<file path="src/rtl/mem2wb_if.sv">
// MEM/WB stage bus: MEM-stage instruction fields, the data-memory read
// response, and the forwarding / register-file write outputs.
interface mem2wb_if;
   logic        ex2mem_valid_ffout;
   logic        ex2mem_wr_reg_ffout;
   logic [4:0]  ex2mem_wr_regindex_ffout;
   logic [31:0] ex2mem_wr_wdata_ffout;
   logic        ex2mem_load_ffout;
   logic [2:0]  ex2mem_funct3_ffout;
   logic [1:0]  ex2mem_addr_lo_ffout;
   logic        dmem_rsp_valid;
   logic [31:0] dmem_rsp_rdata;
   logic        mem_stall;
   logic        load_err;
   logic        mem2wb_wr_reg;
   logic [31:0] mem2wb_wr_wdata;
   logic        mem2wb_wr_reg_ffout;
   logic [4:0]  mem2wb_wr_regindex_ffout;
   logic [31:0] mem2wb_wr_wdata_ffout;
   logic        wb2regfile_wr_reg;
   logic [4:0]  wb2regfile_wr_regindex;
   logic [31:0] wb2regfile_wr_wdata;

   // Pipeline / memory side: drives the MEM-stage fields and the response.
   modport master (
      output ex2mem_valid_ffout, ex2mem_wr_reg_ffout, ex2mem_wr_regindex_ffout,
             ex2mem_wr_wdata_ffout, ex2mem_load_ffout, ex2mem_funct3_ffout,
             ex2mem_addr_lo_ffout, dmem_rsp_valid, dmem_rsp_rdata,
      input  mem_stall, load_err, mem2wb_wr_reg, mem2wb_wr_wdata,
             mem2wb_wr_reg_ffout, mem2wb_wr_regindex_ffout, mem2wb_wr_wdata_ffout,
             wb2regfile_wr_reg, wb2regfile_wr_regindex, wb2regfile_wr_wdata
   );

   // The MEM/WB stage itself.
   modport slave (
      input  ex2mem_valid_ffout, ex2mem_wr_reg_ffout, ex2mem_wr_regindex_ffout,
             ex2mem_wr_wdata_ffout, ex2mem_load_ffout, ex2mem_funct3_ffout,
             ex2mem_addr_lo_ffout, dmem_rsp_valid, dmem_rsp_rdata,
      output mem_stall, load_err, mem2wb_wr_reg, mem2wb_wr_wdata,
             mem2wb_wr_reg_ffout, mem2wb_wr_regindex_ffout, mem2wb_wr_wdata_ffout,
             wb2regfile_wr_reg, wb2regfile_wr_regindex, wb2regfile_wr_wdata
   );
endinterface

</file>
<file path="src/rtl/mem2wb_stage.sv">
// Memory-to-writeback stage: retires the MEM-stage instruction, formats load
// data, stalls the pipe while a load waits on data memory (with a timeout),
// and registers the result into the WB stage / register-file write port.
module mem2wb_stage #(
   parameter int TIMEOUT_CYCLES = 255
) (
   input logic     clk,
   input logic     cpurst,
   mem2wb_if.slave bus
);
   localparam logic [15:0] TIMEOUT_LIM = 16'(TIMEOUT_CYCLES);

   typedef enum logic {ST_IDLE, ST_WAIT} state_t;

   state_t      state_q, state_d;
   logic [15:0] cnt_q, cnt_d;
   logic        stall;
   logic        lerr;
   logic        ld;
   logic        retire;
   logic        wr_reg;
   logic [31:0] fmt_data;
   logic [31:0] wr_wdata;
   logic        wr_reg_q;
   logic [4:0]  regindex_q;
   logic [31:0] wdata_q;
   logic [7:0]  byte_sel;
   logic [15:0] half_sel;

   assign ld = bus.ex2mem_valid_ffout & bus.ex2mem_load_ffout;

   // State register and wait counter; reset abandons any outstanding load.
   always_ff @(posedge clk) begin
      if (cpurst) begin
         state_q <= ST_IDLE;
         cnt_q   <= '0;
      end else begin
         state_q <= state_d;
         cnt_q   <= cnt_d;
      end
   end

   // Next state, stall and timeout error; the response wins over a timeout
   // that lands in the same cycle.
   always_comb begin
      state_d = state_q;
      cnt_d   = cnt_q;
      stall   = 1'b0;
      lerr    = 1'b0;
      case (state_q)
         ST_IDLE: begin
            if (ld && !bus.dmem_rsp_valid) begin
               state_d = ST_WAIT;
               cnt_d   = 16'd1;
               stall   = 1'b1;
            end
         end
         ST_WAIT: begin
            if (bus.dmem_rsp_valid) begin
               state_d = ST_IDLE;
               cnt_d   = '0;
            end else if (cnt_q == TIMEOUT_LIM) begin
               state_d = ST_IDLE;
               cnt_d   = '0;
               lerr    = 1'b1;
            end else begin
               stall = 1'b1;
               cnt_d = cnt_q + 16'd1;
            end
         end
         default: begin
            state_d = ST_IDLE;
            cnt_d   = '0;
         end
      endcase
   end

   // Lane selection and sign/zero extension of the raw read word; a
   // half-word uses only addr_lo[1] since misalignment is trapped upstream.
   always_comb begin
      byte_sel = bus.dmem_rsp_rdata[7:0];
      case (bus.ex2mem_addr_lo_ffout)
         2'd0:    byte_sel = bus.dmem_rsp_rdata[7:0];
         2'd1:    byte_sel = bus.dmem_rsp_rdata[15:8];
         2'd2:    byte_sel = bus.dmem_rsp_rdata[23:16];
         default: byte_sel = bus.dmem_rsp_rdata[31:24];
      endcase
      half_sel = bus.ex2mem_addr_lo_ffout[1] ? bus.dmem_rsp_rdata[31:16]
                                             : bus.dmem_rsp_rdata[15:0];
      case (bus.ex2mem_funct3_ffout)
         3'b000:  fmt_data = {{24{byte_sel[7]}}, byte_sel};
         3'b001:  fmt_data = {{16{half_sel[15]}}, half_sel};
         3'b100:  fmt_data = {24'd0, byte_sel};
         3'b101:  fmt_data = {16'd0, half_sel};
         default: fmt_data = bus.dmem_rsp_rdata;
      endcase
   end

   // Retire/forwarding: never forward while stalled; a timed-out load
   // writes zero.
   always_comb begin
      retire = bus.ex2mem_valid_ffout & ~stall;
      wr_reg = retire & bus.ex2mem_wr_reg_ffout & (bus.ex2mem_wr_regindex_ffout != 5'd0);
      if (!bus.ex2mem_load_ffout) begin
         wr_wdata = bus.ex2mem_wr_wdata_ffout;
      end else if (lerr) begin
         wr_wdata = 32'd0;
      end else begin
         wr_wdata = fmt_data;
      end
   end

   // MEM->WB pipeline register; a stall cycle becomes a bubble in WB.
   always_ff @(posedge clk) begin
      if (cpurst) begin
         wr_reg_q   <= 1'b0;
         regindex_q <= '0;
         wdata_q    <= '0;
      end else begin
         wr_reg_q   <= wr_reg;
         regindex_q <= bus.ex2mem_wr_regindex_ffout;
         wdata_q    <= wr_wdata;
      end
   end

   assign bus.mem_stall                = stall;
   assign bus.load_err                 = lerr;
   assign bus.mem2wb_wr_reg            = wr_reg;
   assign bus.mem2wb_wr_wdata          = wr_wdata;
   assign bus.mem2wb_wr_reg_ffout      = wr_reg_q;
   assign bus.mem2wb_wr_regindex_ffout = regindex_q;
   assign bus.mem2wb_wr_wdata_ffout    = wdata_q;
   assign bus.wb2regfile_wr_reg        = wr_reg_q;
   assign bus.wb2regfile_wr_regindex   = regindex_q;
   assign bus.wb2regfile_wr_wdata      = wdata_q;
endmodule

</file>
<file path="src/flat_wrapper.sv">
// flat-port wrapper written by rule: the top's interface ports become plain ports
module mem2wb_stage_flat 
#(
   parameter int TIMEOUT_CYCLES = 255
)
  (clk, cpurst, bus_ex2mem_valid_ffout, bus_ex2mem_wr_reg_ffout, bus_ex2mem_wr_regindex_ffout, bus_ex2mem_wr_wdata_ffout, bus_ex2mem_load_ffout, bus_ex2mem_funct3_ffout, bus_ex2mem_addr_lo_ffout, bus_dmem_rsp_valid, bus_dmem_rsp_rdata, bus_mem_stall, bus_load_err, bus_mem2wb_wr_reg, bus_mem2wb_wr_wdata, bus_mem2wb_wr_reg_ffout, bus_mem2wb_wr_regindex_ffout, bus_mem2wb_wr_wdata_ffout, bus_wb2regfile_wr_reg, bus_wb2regfile_wr_regindex, bus_wb2regfile_wr_wdata);
  mem2wb_if bus_i ();
  input logic clk;
  input logic cpurst;
  input wire logic [$bits(bus_i.ex2mem_valid_ffout)-1:0] bus_ex2mem_valid_ffout;
  input wire logic [$bits(bus_i.ex2mem_wr_reg_ffout)-1:0] bus_ex2mem_wr_reg_ffout;
  input wire logic [$bits(bus_i.ex2mem_wr_regindex_ffout)-1:0] bus_ex2mem_wr_regindex_ffout;
  input wire logic [$bits(bus_i.ex2mem_wr_wdata_ffout)-1:0] bus_ex2mem_wr_wdata_ffout;
  input wire logic [$bits(bus_i.ex2mem_load_ffout)-1:0] bus_ex2mem_load_ffout;
  input wire logic [$bits(bus_i.ex2mem_funct3_ffout)-1:0] bus_ex2mem_funct3_ffout;
  input wire logic [$bits(bus_i.ex2mem_addr_lo_ffout)-1:0] bus_ex2mem_addr_lo_ffout;
  input wire logic [$bits(bus_i.dmem_rsp_valid)-1:0] bus_dmem_rsp_valid;
  input wire logic [$bits(bus_i.dmem_rsp_rdata)-1:0] bus_dmem_rsp_rdata;
  output wire logic [$bits(bus_i.mem_stall)-1:0] bus_mem_stall;
  output wire logic [$bits(bus_i.load_err)-1:0] bus_load_err;
  output wire logic [$bits(bus_i.mem2wb_wr_reg)-1:0] bus_mem2wb_wr_reg;
  output wire logic [$bits(bus_i.mem2wb_wr_wdata)-1:0] bus_mem2wb_wr_wdata;
  output wire logic [$bits(bus_i.mem2wb_wr_reg_ffout)-1:0] bus_mem2wb_wr_reg_ffout;
  output wire logic [$bits(bus_i.mem2wb_wr_regindex_ffout)-1:0] bus_mem2wb_wr_regindex_ffout;
  output wire logic [$bits(bus_i.mem2wb_wr_wdata_ffout)-1:0] bus_mem2wb_wr_wdata_ffout;
  output wire logic [$bits(bus_i.wb2regfile_wr_reg)-1:0] bus_wb2regfile_wr_reg;
  output wire logic [$bits(bus_i.wb2regfile_wr_regindex)-1:0] bus_wb2regfile_wr_regindex;
  output wire logic [$bits(bus_i.wb2regfile_wr_wdata)-1:0] bus_wb2regfile_wr_wdata;
  assign bus_i.ex2mem_valid_ffout = bus_ex2mem_valid_ffout;
  assign bus_i.ex2mem_wr_reg_ffout = bus_ex2mem_wr_reg_ffout;
  assign bus_i.ex2mem_wr_regindex_ffout = bus_ex2mem_wr_regindex_ffout;
  assign bus_i.ex2mem_wr_wdata_ffout = bus_ex2mem_wr_wdata_ffout;
  assign bus_i.ex2mem_load_ffout = bus_ex2mem_load_ffout;
  assign bus_i.ex2mem_funct3_ffout = bus_ex2mem_funct3_ffout;
  assign bus_i.ex2mem_addr_lo_ffout = bus_ex2mem_addr_lo_ffout;
  assign bus_i.dmem_rsp_valid = bus_dmem_rsp_valid;
  assign bus_i.dmem_rsp_rdata = bus_dmem_rsp_rdata;
  assign bus_mem_stall = bus_i.mem_stall;
  assign bus_load_err = bus_i.load_err;
  assign bus_mem2wb_wr_reg = bus_i.mem2wb_wr_reg;
  assign bus_mem2wb_wr_wdata = bus_i.mem2wb_wr_wdata;
  assign bus_mem2wb_wr_reg_ffout = bus_i.mem2wb_wr_reg_ffout;
  assign bus_mem2wb_wr_regindex_ffout = bus_i.mem2wb_wr_regindex_ffout;
  assign bus_mem2wb_wr_wdata_ffout = bus_i.mem2wb_wr_wdata_ffout;
  assign bus_wb2regfile_wr_reg = bus_i.wb2regfile_wr_reg;
  assign bus_wb2regfile_wr_regindex = bus_i.wb2regfile_wr_regindex;
  assign bus_wb2regfile_wr_wdata = bus_i.wb2regfile_wr_wdata;
  mem2wb_stage #(.TIMEOUT_CYCLES(TIMEOUT_CYCLES)) u_core (.clk(clk), .cpurst(cpurst), .bus(bus_i));
endmodule
</file>
<file path="config.mk">
export PLATFORM = ihp-sg13g2
export DESIGN_NAME = mem2wb_stage_flat
export DESIGN_NICKNAME = d
export VERILOG_FILES = /design/src/rtl/mem2wb_if.sv /design/src/rtl/mem2wb_stage.sv /design/src/flat_wrapper.sv
export SDC_FILE = /design/constraint.sdc
export NUM_CORES = 1
export LEC_CHECK = 0
export BUFFER_PORTS_ARGS = -buffer_cell sg13g2_buf_2
export CAP_MARGIN = 20
export CORE_MARGIN = 30
export CORE_UTILIZATION = 45
export CTS_BUF_LIST = sg13g2_buf_16
export DETAILED_ROUTE_END_ITERATION = 7
export GPL_TIMING_DRIVEN = 0
export PLACE_DENSITY = 0.79
export SYNTH_ARGS = -nofsm -noshare
export SYNTH_HDL_FRONTEND = slang
export SYNTH_SLANG_ARGS = --single-unit
</file>
<file path="constraint.sdc">
create_clock -name clk -period 1.1 [get_ports clk]
set_input_delay 0.22 -clock clk [delete_from_list [all_inputs] [get_ports clk]]
set_output_delay 0.22 -clock clk [all_outputs]
set_load 0.1 [all_outputs]
</file>
==> qor.tcl, run 1 <==
set qor(status) {finished, violations left}
set qor(failing_checks) {negative setup slack}
set qor(place_hpwl_um) 19300
set qor(grt_pass1_wl_um) 37700
set qor(min_path_cells) 2
set qor(synthFlopType) {dfrbpq_1}
set qor(row_count) 32
set qor(critPathArrivalTime_ps) 1420
set qor(synthCells) 430
set qor(cellLeakagePower_nw) 334
set qor(finalWorstPathRequiredPeriod_ps) 1640
set qor(clock_sinks) 55
set qor(worst_pin_slew_ps) 287
set qor(path_cells) {and4_2 -> nand4_1 -> buf_2 -> nor2_2 -> buf_2 -> buf_8 -> buf_16 -> a221oi_1 -> buf_8}
set qor(cts_tree) {built}
set qor(gp_congestion) 0.617
set qor(global_route.overflow_total) 0
set qor(grtUsageTotal) 0.103
set qor(diodes) 0
set qor(regToRegStartpoint) {u_core.cnt_q[3]}
set qor(synth.top_cells.by_area) {dfrbpq_1, a221oi_1, buf_1}
set qor(critical_path.startpoint_type) {flop}
set qor(top_post_synthesis_cells_by_count) {buf_1, dfrbpq_1, a221oi_1}
set qor(setup_repair_after_global_routing_missed_its_margin) {yes}
set qor(count_of_vias_placed_by_the_detailed_router) 5067
set qor(syn-mean-instance-area_um2) 15.7
set qor(grt_start_max_net_pins) 9
set qor(critical_path_buf_inv_count) 5
set qor(dr.pass1.iters) 4
set qor(initialDrtViolationCount) 670
set qor(final.setup.tns_ps) -25150
set qor(detail_route.wl_per_cell_um) 35.9
set qor(metal3WireLength_um) 10300
set qor(synth_seq_cells) 55
set qor(worst_slew_margin_rel) 0.886
set qor(min_to) {u_core.bus.mem2wb_wr_regindex_ffout[2]}
set qor(ys_seq_area_frac) 0.399
set qor(cts_hold_buf) 0
set qor(clockBufferDepth) 2
set qor(floorplan.initialDensity) 0.458
set qor(post_synth_instance_area_um2) 6760
set qor(tritoncts.num_buffers) 9
set qor(path_max_fanout) 8
set qor(routedLengthmetal2_um) 14800
set qor(slowest_delay_ps) 200
set qor(num-nets-final) 865
set qor(cp.required_ps) 880
set qor(r2r-end) {u_core.bus.mem2wb_wr_wdata_ffout[20]}
set qor(core_area_um2) 14700
set qor(synth.distinct_cells) 38
set qor(delay_heaviest_family_cp) {buffers and inverters}
set qor(netlist.top_cell.by_area) {dfrbpq_1}
set qor(fanout_violations) 0
set qor(clock_pin_slew_worst_setup_and_hold_paths_ps) 20
set qor(clock_tree.root_cell) {buf_16}
set qor(total_power_w) 0.00705
set qor(metal4_length_um) 3300
set qor(dieArea_um2) 33300
set qor(die_height_um) 183
set qor(max_cap_violations) 0
set qor(pwr_density_cell_nw_per_um2) 596
set qor(yosysWarnings) 1
set qor(rrSetupSlack_ps) -290
set qor(first_global_vias) 4616
set qor(fill_cells) 487
set qor(min-delay-start) {bus_ex2mem_wr_regindex_ffout[2]}
set qor(grt_antenna_before_repair) 0
set qor(htreeDepth) 3
set qor(timing_max_transition_violations_final) 0
set qor(hold_path.class) {primary input to flop}
set qor(route.detailed.drc) 0
set qor(placement.io_buffers) 189
set qor(yosys.area.top_type_share) 0.399
set qor(die_w_um) 183
set qor(criticalPathCategory) {flop to output pin}
set qor(timing_hold_violations_final) 0
set qor(avgViaCountPerCell) 6.41
set qor(worst_slack_ps) -537
set qor(clkLatencyLatePin_ps) 170
set qor(timing.critical_path.to_type) {output pin}
set qor(rr_worst_depth) 10
set qor(clock_skew_ps) 3.23
set qor(fin_crit_sh) 1.49
set qor(syn2layout_area_growth_pct) 74.9
set qor(final_antenna_net_count) 0
set qor(cp_slowest_cell) {and4_2}
set qor(maxClockFrequency_ghz) 0.611
set qor(drive_gt1_frac) 0.437
set qor(worst_setup_slack_post_dpl_ps) -896
set qor(tap_cells) 0
set qor(io-pin-count) 191
set qor(setup_violations) 77
set qor(totalWireLength_um) 28400
set qor(ir_worst_vdd_uv) 7430
cell families (layout without fill, tap and decap cells):
| group | count (synthesis) | after routing | share of synthesized area |
|---|---|---|---|
| muxes | 13 | 13 | 0.0379 |
| other | 1 | 55 | 0.00107 |
| and+or+nand+nor | 139 | 139 | 0.214 |
| xor gates and xnor gates | 3 | 3 | 0.00644 |
| DFF | 55 | 55 | 0.399 |
| buffers and inverters | 97 | 403 | 0.129 |
| AOI/OAI and AO/OA | 122 | 122 | 0.213 |
layer usage:
layer / share of wire / vias to the layer above / track usage
Metal5: 0.00039 / - / 0
Metal4: 0.12 / 6 / 0.00715
Metal1: - / 2245 / -
Metal3: 0.36 / 413 / 0.137
Metal2: 0.52 / 2403 / 0.287
metrics by stage:
stage / hold slack, ps / util / cell area, um2 / instances
6_report: 226 / 0.801 / 11800 / 790
5_1_grt: 210 / 0.801 / 11800 / 790
4_1_cts: 198 / 0.775 / 11400 / 767
3_5_place_dp: 329 / 0.638 / 9410 / 701
3_3_place_gp: 315 / 0.625 / 9210 / 673
2_1_floorplan: 299 / - / 7500 / 484
worst max path at each step:
stage / start / end / slack (ps) / depth (start not counted)
after floorplan: bus_ex2mem_funct3_ffout[0] / bus_mem2wb_wr_wdata[16] / -850 / 6
final: u_core.cnt_q[3] / bus_mem2wb_wr_wdata[28] / -540 / 9
after detailed placement: bus_ex2mem_addr_lo_ffout[1] / bus_mem2wb_wr_wdata[13] / -900 / 10
after CTS: u_core.cnt_q[6] / bus_mem2wb_wr_wdata[28] / -470 / 8
after global routing: u_core.cnt_q[13] / bus_mem2wb_wr_wdata[28] / -620 / 9
after global placement: u_core.cnt_q[3] / bus_mem2wb_wr_wdata[28] / -500 / 6
report_power, final:
| part | internal, W | switching (W) |
|---|---|---|
| Clock | 0.00121 | 0.000635 |
| Combinational | 0.000757 | 0.00159 |
| Sequential | 0.00282 | 0.0000304 |
layout make-up:
| type | count | area (um2) | share of cell area |
|---|---|---|---|
| plain buffers | 70 | 1010 | 0.0850 |
| flip-flops and latches | 55 | 2720 | 0.230 |
| clock inverters | 7 | 38.1 | 0.00322 |
| tie cells | 55 | 399 | 0.0338 |
| multi-input cells | 277 | 3380 | 0.286 |
| repair buffers | 290 | 3720 | 0.314 |
| inverters | 27 | 147 | 0.0124 |
| clock buffers | 9 | 408 | 0.0345 |
registers in the layout (all words and copies together) (netlist names):
signal / flops
u_core.bus.mem2wb_wr_wdata_ffout: 32
u_core.cnt_q: 16
u_core.bus.mem2wb_wr_regindex_ffout: 5
u_core.bus.mem2wb_wr_reg_ffout: 1
u_core.state_q: 1
cells in the final DEF (no fill, tap or decap), drive strengths merged, types with 2 or more instances in the layout:
master,n
a221oi,40
buf,369
a22oi,9
and4,3
and2,9
inv,34
nor3,27
nor2,21
mux2,12
nand2b,5
tiehi,55
nand3b,10
a21o,18
nor2b,17
xnor2,2
and3,2
o21ai,11
or2,2
nor4,12
dfrbpq,55
nand2,10
nand4,7
or3,3
nand3,11
a21oi,44
what timing repair did:
action	CTS	global route
pin swaps	35	28
setup endpoints to repair	74	78
resized for setup	147	41
setup buffers	52	31
Note: power is estimated with default switching activity, not from simulation.
==> run 2: changes to the inputs <==
- PLACE_DENSITY: 0.79 -> 0.76
- clock period: 1.1 -> 1.7 ns (I/O delays scaled with it)
==> qor.tcl, run 2 (synthesis gave the netlist of run 1 again) <==
set qor(gp_congestion) 0.612 ;# -0.76%
set qor(r2r-end) {u_core.bus.mem2wb_wr_wdata_ffout[3]}
set qor(cts_hold_buf) 0 ;# unchanged
set qor(sw_frac_of_total) 0.316 ;# -0.00439
set qor(most_frequent_standard_cell_in_the_layout_excluding_fill_and_tap_cells) {buf_2}
set qor(num-nets-final) 843 ;# -2.5%
set qor(min-delay-start) {u_core.cnt_q[7]}
set qor(worst_slew_margin_rel) 0.874 ;# -0.0116
set qor(seq_power_share) 0.412 ;# +0.007
set qor(route.detailed.drc) 0 ;# unchanged
set qor(setup_repair_after_global_routing_missed_its_margin) {yes}
set qor(floorplan.initialDensity) 0.458 ;# unchanged
set qor(fanout_violations) 0 ;# unchanged
set qor(rrSetupSlack_ps) 0 ;# +290 ps
set qor(final_cell_mix) {buf_2, buf_1, tiehi}
set qor(place_hpwl_um) 19000 ;# -1.5%
set qor(path_max_fanout) 5 ;# -3
set qor(cp.required_ps) 1360 ;# +480 ps
set qor(grt_antenna_before_repair) 0 ;# unchanged
set qor(syn2layout_area_growth_pct) 66.0
set qor(totalWireLength_um) 25600 ;# -9.8%
set qor(initialDrtViolationCount) 361 ;# -46%
set qor(grt_pass1_wl_um) 34200 ;# -9.4%
set qor(die_w_um) 183 ;# unchanged
set qor(pwr_density_cell_nw_per_um2) 399 ;# -33%
set qor(total_power_w) 0.00447 ;# -37%
set qor(htreeDepth) 3 ;# unchanged
set qor(grt_start_max_net_pins) 9 ;# unchanged
set qor(maxClockFrequency_ghz) 0.550
set qor(combinationalPowerShare) 0.330 ;# -0.004
set qor(clockBufferDepth) 2 ;# unchanged
set qor(diodes) 0 ;# unchanged
set qor(cellLeakagePower_nw) 342 ;# +2.6%
set qor(clock_skew_ps) 3.74 ;# +0.503 ps
set qor(criticalPathCategory) {primary input to output pin}
set qor(cts_tree) {built}
set qor(dieArea_um2) 33300 ;# unchanged
set qor(min_to) {u_core.cnt_q[7]}
set qor(post_dp_cell_area_um2) 9280 ;# -1.4%
set qor(finalWorstPathRequiredPeriod_ps) 1820
set qor(p_int_w) 0.00306 ;# -36%
set qor(max_cap_violations) 0 ;# unchanged
set qor(clock_sinks) 55 ;# unchanged
set qor(worst_pin_slew_ps) 316 ;# +29.1 ps
set qor(detail_route.wl_per_cell_um) 33.6 ;# -6.5%
set qor(clock_pin_slew_worst_setup_and_hold_paths_ps) 20 ;# about the same
set qor(largest_reg_flops) 32 ;# unchanged
set qor(drive_gt1_frac) 0.400 ;# -0.0364
set qor(total_switching_power_w) 0.00141 ;# -37%
set qor(first_global_vias) 4301 ;# -6.8%
set qor(dr.pass1.iters) 5 ;# +1
set qor(clock_tree.root_cell) {buf_16}
set qor(die_height_um) 183 ;# unchanged
set qor(core_area_um2) 14700 ;# unchanged
set qor(global_route.overflow_total) 0 ;# unchanged
set qor(timing_max_transition_violations_final) 0 ;# unchanged
set qor(stdcell_area_um2) 11200 ;# -5.1%
set qor(failing_checks) {negative setup slack}
set qor(placement.io_buffers) 189 ;# unchanged
set qor(regToRegStartpoint) {u_core.cnt_q[2]}
set qor(clkLatencyLatePin_ps) 170 ;# about the same
set qor(ir_worst_vdd_uv) 10500 ;# +41%
set qor(rr_worst_depth) 9 ;# -1
set qor(tap_cells) 0 ;# unchanged
set qor(timing_hold_violations_final) 0 ;# unchanged
set qor(critPathArrivalTime_ps) 1480 ;# +60 ps
set qor(min_path_cells) 2 ;# unchanged
set qor(critical_path.startpoint_type) {primary input}
set qor(avgViaCountPerCell) 6.03 ;# -6.0%
set qor(tritoncts.num_buffers) 9 ;# unchanged
set qor(count_of_vias_placed_by_the_detailed_router) 4592 ;# -9.4%
set qor(io-pin-count) 191 ;# unchanged
set qor(hold_path.class) {flop to flop}
set qor(fill_cells) 600 ;# +23%
set qor(worst_slack_ps) -120 ;# +417 ps
set qor(row_count) 32 ;# unchanged
set qor(setup_violations) 31 ;# -60%
set qor(grtUsageTotal) 0.0932 ;# -0.0102
set qor(timing.critical_path.to_type) {output pin}
set qor(p_clk_frac) 0.258 ;# -0.004
set qor(final_antenna_net_count) 0 ;# unchanged
set qor(fin_crit_sh) 1.07
set qor(status) {finished, violations left}
## run 2: cell count changes in the layout (fill, tap and decap cells not counted), moves of 3 or more
cell / delta
nor4_2: -3
dfrbpq_2: -4
nor4_1: +3
buf_16: -3
buf_2: -14
buf_8: -13
buf_1: +8
dfrbpq_1: +4
inv_1: -6
## run 2: final cells by class
cell class,instances,area (um2),share of cell area
multi-input combinational,277,3330,0.297
timing repair buffer,269,3320,0.296
sequential,55,2710,0.242
buffer,69,893,0.0796
clock buffer,9,408,0.0364
tie,55,399,0.0356
inverter,27,147,0.0131
clock inverter,1,5.44,0.000485
## run 2: power by group through the flow
| stage | Sequential, W | Clock (W) | Combinational [W] |
|---|---|---|---|
| 6_report | 0.00184 | 0.00116 | 0.00147 |
| 4_1_cts | 0.00184 | 0.00117 | 0.00142 |
| 2_1_floorplan | 0.00206 | 0 | 0.000735 |
| 5_1_grt | 0.00185 | 0.00121 | 0.00152 |
| 3_5_place_dp | 0.00186 | 0 | 0.00126 |
| 3_3_place_gp | 0.00185 | 0 | 0.00123 |
## run 2: per-layer routing
layer   vias to the layer above  global-route usage  wire (um)
Metal5                        -                   0          5
Metal3                      264               0.124       9410
Metal4                        4             0.00371       1910
Metal2                     2136               0.261      14300
Metal1                     2188                   -          -
## run 2: repair_timing
item / CTS / global route
setup buffers: 43 / 15
endpoints found under the setup margin: 33 / 35
resized for setup: 115 / 34
pin swaps: 26 / 31
## run 2: how the worst max path moves through the flow
stage	depth (start not counted)	slack [ps]	to	startpoint
finish	10	-120	bus_mem2wb_wr_wdata[21]	bus_ex2mem_funct3_ffout[1]
global route	8	-180	bus_mem2wb_wr_wdata[26]	u_core.cnt_q[2]
floorplan	6	-490	bus_mem2wb_wr_wdata[16]	bus_ex2mem_funct3_ffout[0]
global placement	8	-150	bus_mem2wb_wr_wdata[6]	bus_ex2mem_addr_lo_ffout[1]
CTS	10	-80	bus_mem2wb_wr_wdata[26]	bus_ex2mem_funct3_ffout[1]
detailed placement	10	-530	bus_mem2wb_wr_wdata[13]	bus_ex2mem_addr_lo_ffout[1]
## run 2: critical path, stage by stage
cell      delay, ps
buf_16           60
nor2_2           80
buf_8            90
nand3b_1        110
a21o_1          160
buf_8            90
buf_16           80
buf_16           70
a221oi_1        230
buf_8           180
## run 2: stage by stage
stage          TNS (ps)  hold WS (ps)  instances  setup slack (ps)  utilization
2_1_floorplan     -7950           299        484              -486            -
3_3_place_gp      -2970           321        673              -154        0.615
3_5_place_dp     -12020           331        701              -531        0.629
4_1_cts            -594           320        752             -82.7        0.731
5_1_grt           -4730           327        762              -177        0.761
6_report          -1510           328        762              -120        0.761
==> run 3: changes to the inputs <==
- PLACE_DENSITY: 0.76 -> not set
- PLACE_DENSITY_LB_ADDON: not set -> 0.25
==> qor.tcl, run 3 (synthesis gave the netlist of run 1 again) <==
set qor(cp.required_ps) 1360 ;# about the same
set qor(tritoncts.num_buffers) 9 ;# unchanged
set qor(dr.pass1.iters) 5 ;# unchanged
set qor(pwr_density_cell_nw_per_um2) 392 ;# -1.7%
set qor(timing.critical_path.depth) 10 ;# unchanged
set qor(die_w_um) 183 ;# unchanged
set qor(diodes) 0 ;# unchanged
set qor(timing.critical_path.to_type) {output pin}
set qor(gp_congestion) 0.608 ;# -0.69%
set qor(clockBufferDepth) 2 ;# unchanged
set qor(cts_hold_buf) 0 ;# unchanged
set qor(row_count) 32 ;# unchanged
set qor(totalWireLength_um) 25000 ;# -2.3%
set qor(clock_tree.root_cell) {buf_16}
set qor(min-delay-start) {u_core.cnt_q[12]}
set qor(grt_antenna_before_repair) 0 ;# unchanged
set qor(path_cells) {buf_16 -> nor2_2 -> buf_8 -> nand3b_1 -> a21o_1 -> buf_8 -> buf_16 -> buf_16 -> a221oi_1 -> buf_8}
set qor(core_area_um2) 14700 ;# unchanged
set qor(setup_violations) 21 ;# -32%
set qor(dpl.cell_count) 701 ;# unchanged
set qor(cellLeakagePower_nw) 334 ;# -2.3%
set qor(rr_worst_depth) 18 ;# +9
set qor(die_height_um) 183 ;# unchanged
set qor(setup_repair_after_global_routing_missed_its_margin) {yes}
set qor(first_global_vias) 4192 ;# -2.5%
set qor(critical_path.startpoint_type) {primary input}
set qor(dieArea_um2) 33300 ;# unchanged
set qor(cts_tree) {built}
set qor(grt_start_max_net_pins) 9 ;# unchanged
set qor(worst_pin_slew_ps) 374 ;# +58.4 ps
set qor(layoutNonFillerInstCount) 788 ;# +3.4%
set qor(cp_slowest_cell) {a221oi_1}
set qor(criticalPathCategory) {primary input to output pin}
set qor(grtUsageTotal) 0.0907 ;# -0.00253
set qor(critPathArrivalTime_ps) 1490 ;# about the same
set qor(regToRegStartpoint) {u_core.cnt_q[5]}
set qor(min_path_cells) 2 ;# unchanged
set qor(count_of_vias_placed_by_the_detailed_router) 4778 ;# +4.1%
set qor(ir_worst_vdd_uv) 6930 ;# -34%
set qor(slowest_delay_ps) 230 ;# about the same
set qor(critical_path_buf_inv_count) 6 ;# unchanged
set qor(failing_checks) {negative setup slack}
set qor(maxClockFrequency_ghz) 0.546 ;# -0.60%
set qor(syn2layout_area_growth_pct) 69.0
set qor(total_power_w) 0.00448 ;# about the same
set qor(final_antenna_net_count) 0 ;# unchanged
set qor(floorplan.initialDensity) 0.458 ;# unchanged
set qor(most_frequent_standard_cell_in_the_layout_excluding_fill_and_tap_cells) {buf_2}
set qor(tap_cells) 0 ;# unchanged
set qor(largest_reg_flops) 32 ;# unchanged
set qor(htreeDepth) 3 ;# unchanged
set qor(timing_max_transition_violations_final) 0 ;# unchanged
set qor(worst_slew_margin_rel) 0.851 ;# -0.0233
set qor(delay_heaviest_family_cp) {buffers and inverters}
set qor(placement.io_buffers) 189 ;# unchanged
set qor(path_max_fanout) 7 ;# +2
set qor(worst_slack_ps) -131 ;# -11.0 ps
set qor(drive_gt1_frac) 0.392 ;# -0.00813
set qor(fanout_violations) 0 ;# unchanged
set qor(hold_path.class) {flop to flop}
set qor(detail_route.wl_per_cell_um) 31.7 ;# -5.6%
set qor(initialDrtViolationCount) 451 ;# +25%
set qor(timing_hold_violations_final) 0 ;# unchanged
set qor(crit_startpoint) {bus_ex2mem_funct3_ffout[0]}
set qor(place_hpwl_um) 18900 ;# -0.75%
set qor(clkLatencyLatePin_ps) 170 ;# about the same
set qor(num-nets-final) 869 ;# +3.1%
set qor(route.detailed.drc) 0 ;# unchanged
set qor(clock_sinks) 55 ;# unchanged
set qor(max_cap_violations) 0 ;# unchanged
set qor(status) {finished, violations left}
set qor(global_route.overflow_total) 0 ;# unchanged
set qor(finalWorstPathRequiredPeriod_ps) 1830 ;# +11.0 ps
set qor(clock_pin_slew_worst_setup_and_hold_paths_ps) 20 ;# about the same
set qor(io-pin-count) 191 ;# unchanged
set qor(avgViaCountPerCell) 6.06 ;# +0.62%
set qor(clock_skew_ps) 3.81 ;# +0.0719 ps
set qor(final_cell_mix) {buf_2, buf_1, tiehi}
set qor(grt_pass1_wl_um) 33200 ;# -2.9%
set qor(fin_crit_sh) 1.08 ;# +0.00649
-- run 3: path summary, 6_finish.rpt --
path | slack [ps] | endpoint
setup reg to reg | -60 | u_core.cnt_q[10]
hold / removal | 330 | u_core.cnt_q[12]
setup / recovery | -130 | bus_mem2wb_wr_wdata[20]
hold reg to reg | 330 | u_core.cnt_q[12]
-- run 3: through the flow --
stage	hold slack (ps)	area [um2]	TNS (ps)	utilization	worst slack, ps
final	330	11400	-1380	0.774	-131
after global routing	318	11400	-3230	0.774	-197
after CTS	315	10700	-791	0.729	-80.0
after detailed placement	326	9280	-12450	0.629	-564
after global placement	316	9080	-3090	0.615	-151
after floorplan	299	7360	-7950	-	-486
-- run 3: final cells by class --
cell class | instances | area [um2]
multi-input combinational | 277 | 3330
fill | 583 | 3330
inverter | 27 | 147
clock inverter | 1 | 5.44
clock buffer | 9 | 408
timing repair buffer | 296 | 3580
buffer | 68 | 831
tie | 55 | 399
sequential | 55 | 2710
-- run 3: worst register-to-register path, stage by stage, from the launching register on --
cell and delay [ps]:
dfrbpq_2 200, and4_2 200, buf_1 80, buf_1 70
buf_1 70, buf_1 60, buf_1 70, buf_1 60
buf_1 70, buf_1 80, buf_1 80, buf_1 70
buf_1 70, buf_1 70, buf_1 60, buf_1 80
nand4_1 110, nand3_1 80, a21oi_1 70
-- run 3: metal layers --
metal	global-route usage	vias up	routed length [um]
Metal1	-	2251	-
Metal2	0.253	2209	13700
Metal3	0.124	318	9380
Metal4	0.000927	0	1970
Metal5	0	-	0
-- run 3: where the power goes --
part / internal (W) / total, W / switching (W)
combinational: 0.000473 / 0.00148 / 0.00100
clock: 0.000772 / 0.00116 / 0.000385
sequential: 0.00182 / 0.00184 / 0.0000197
-- run 3: repair_timing --
action,CTS,global route
resized for setup,118,40
setup endpoints to repair,33,35
pin swaps,27,46
setup buffers,30,53
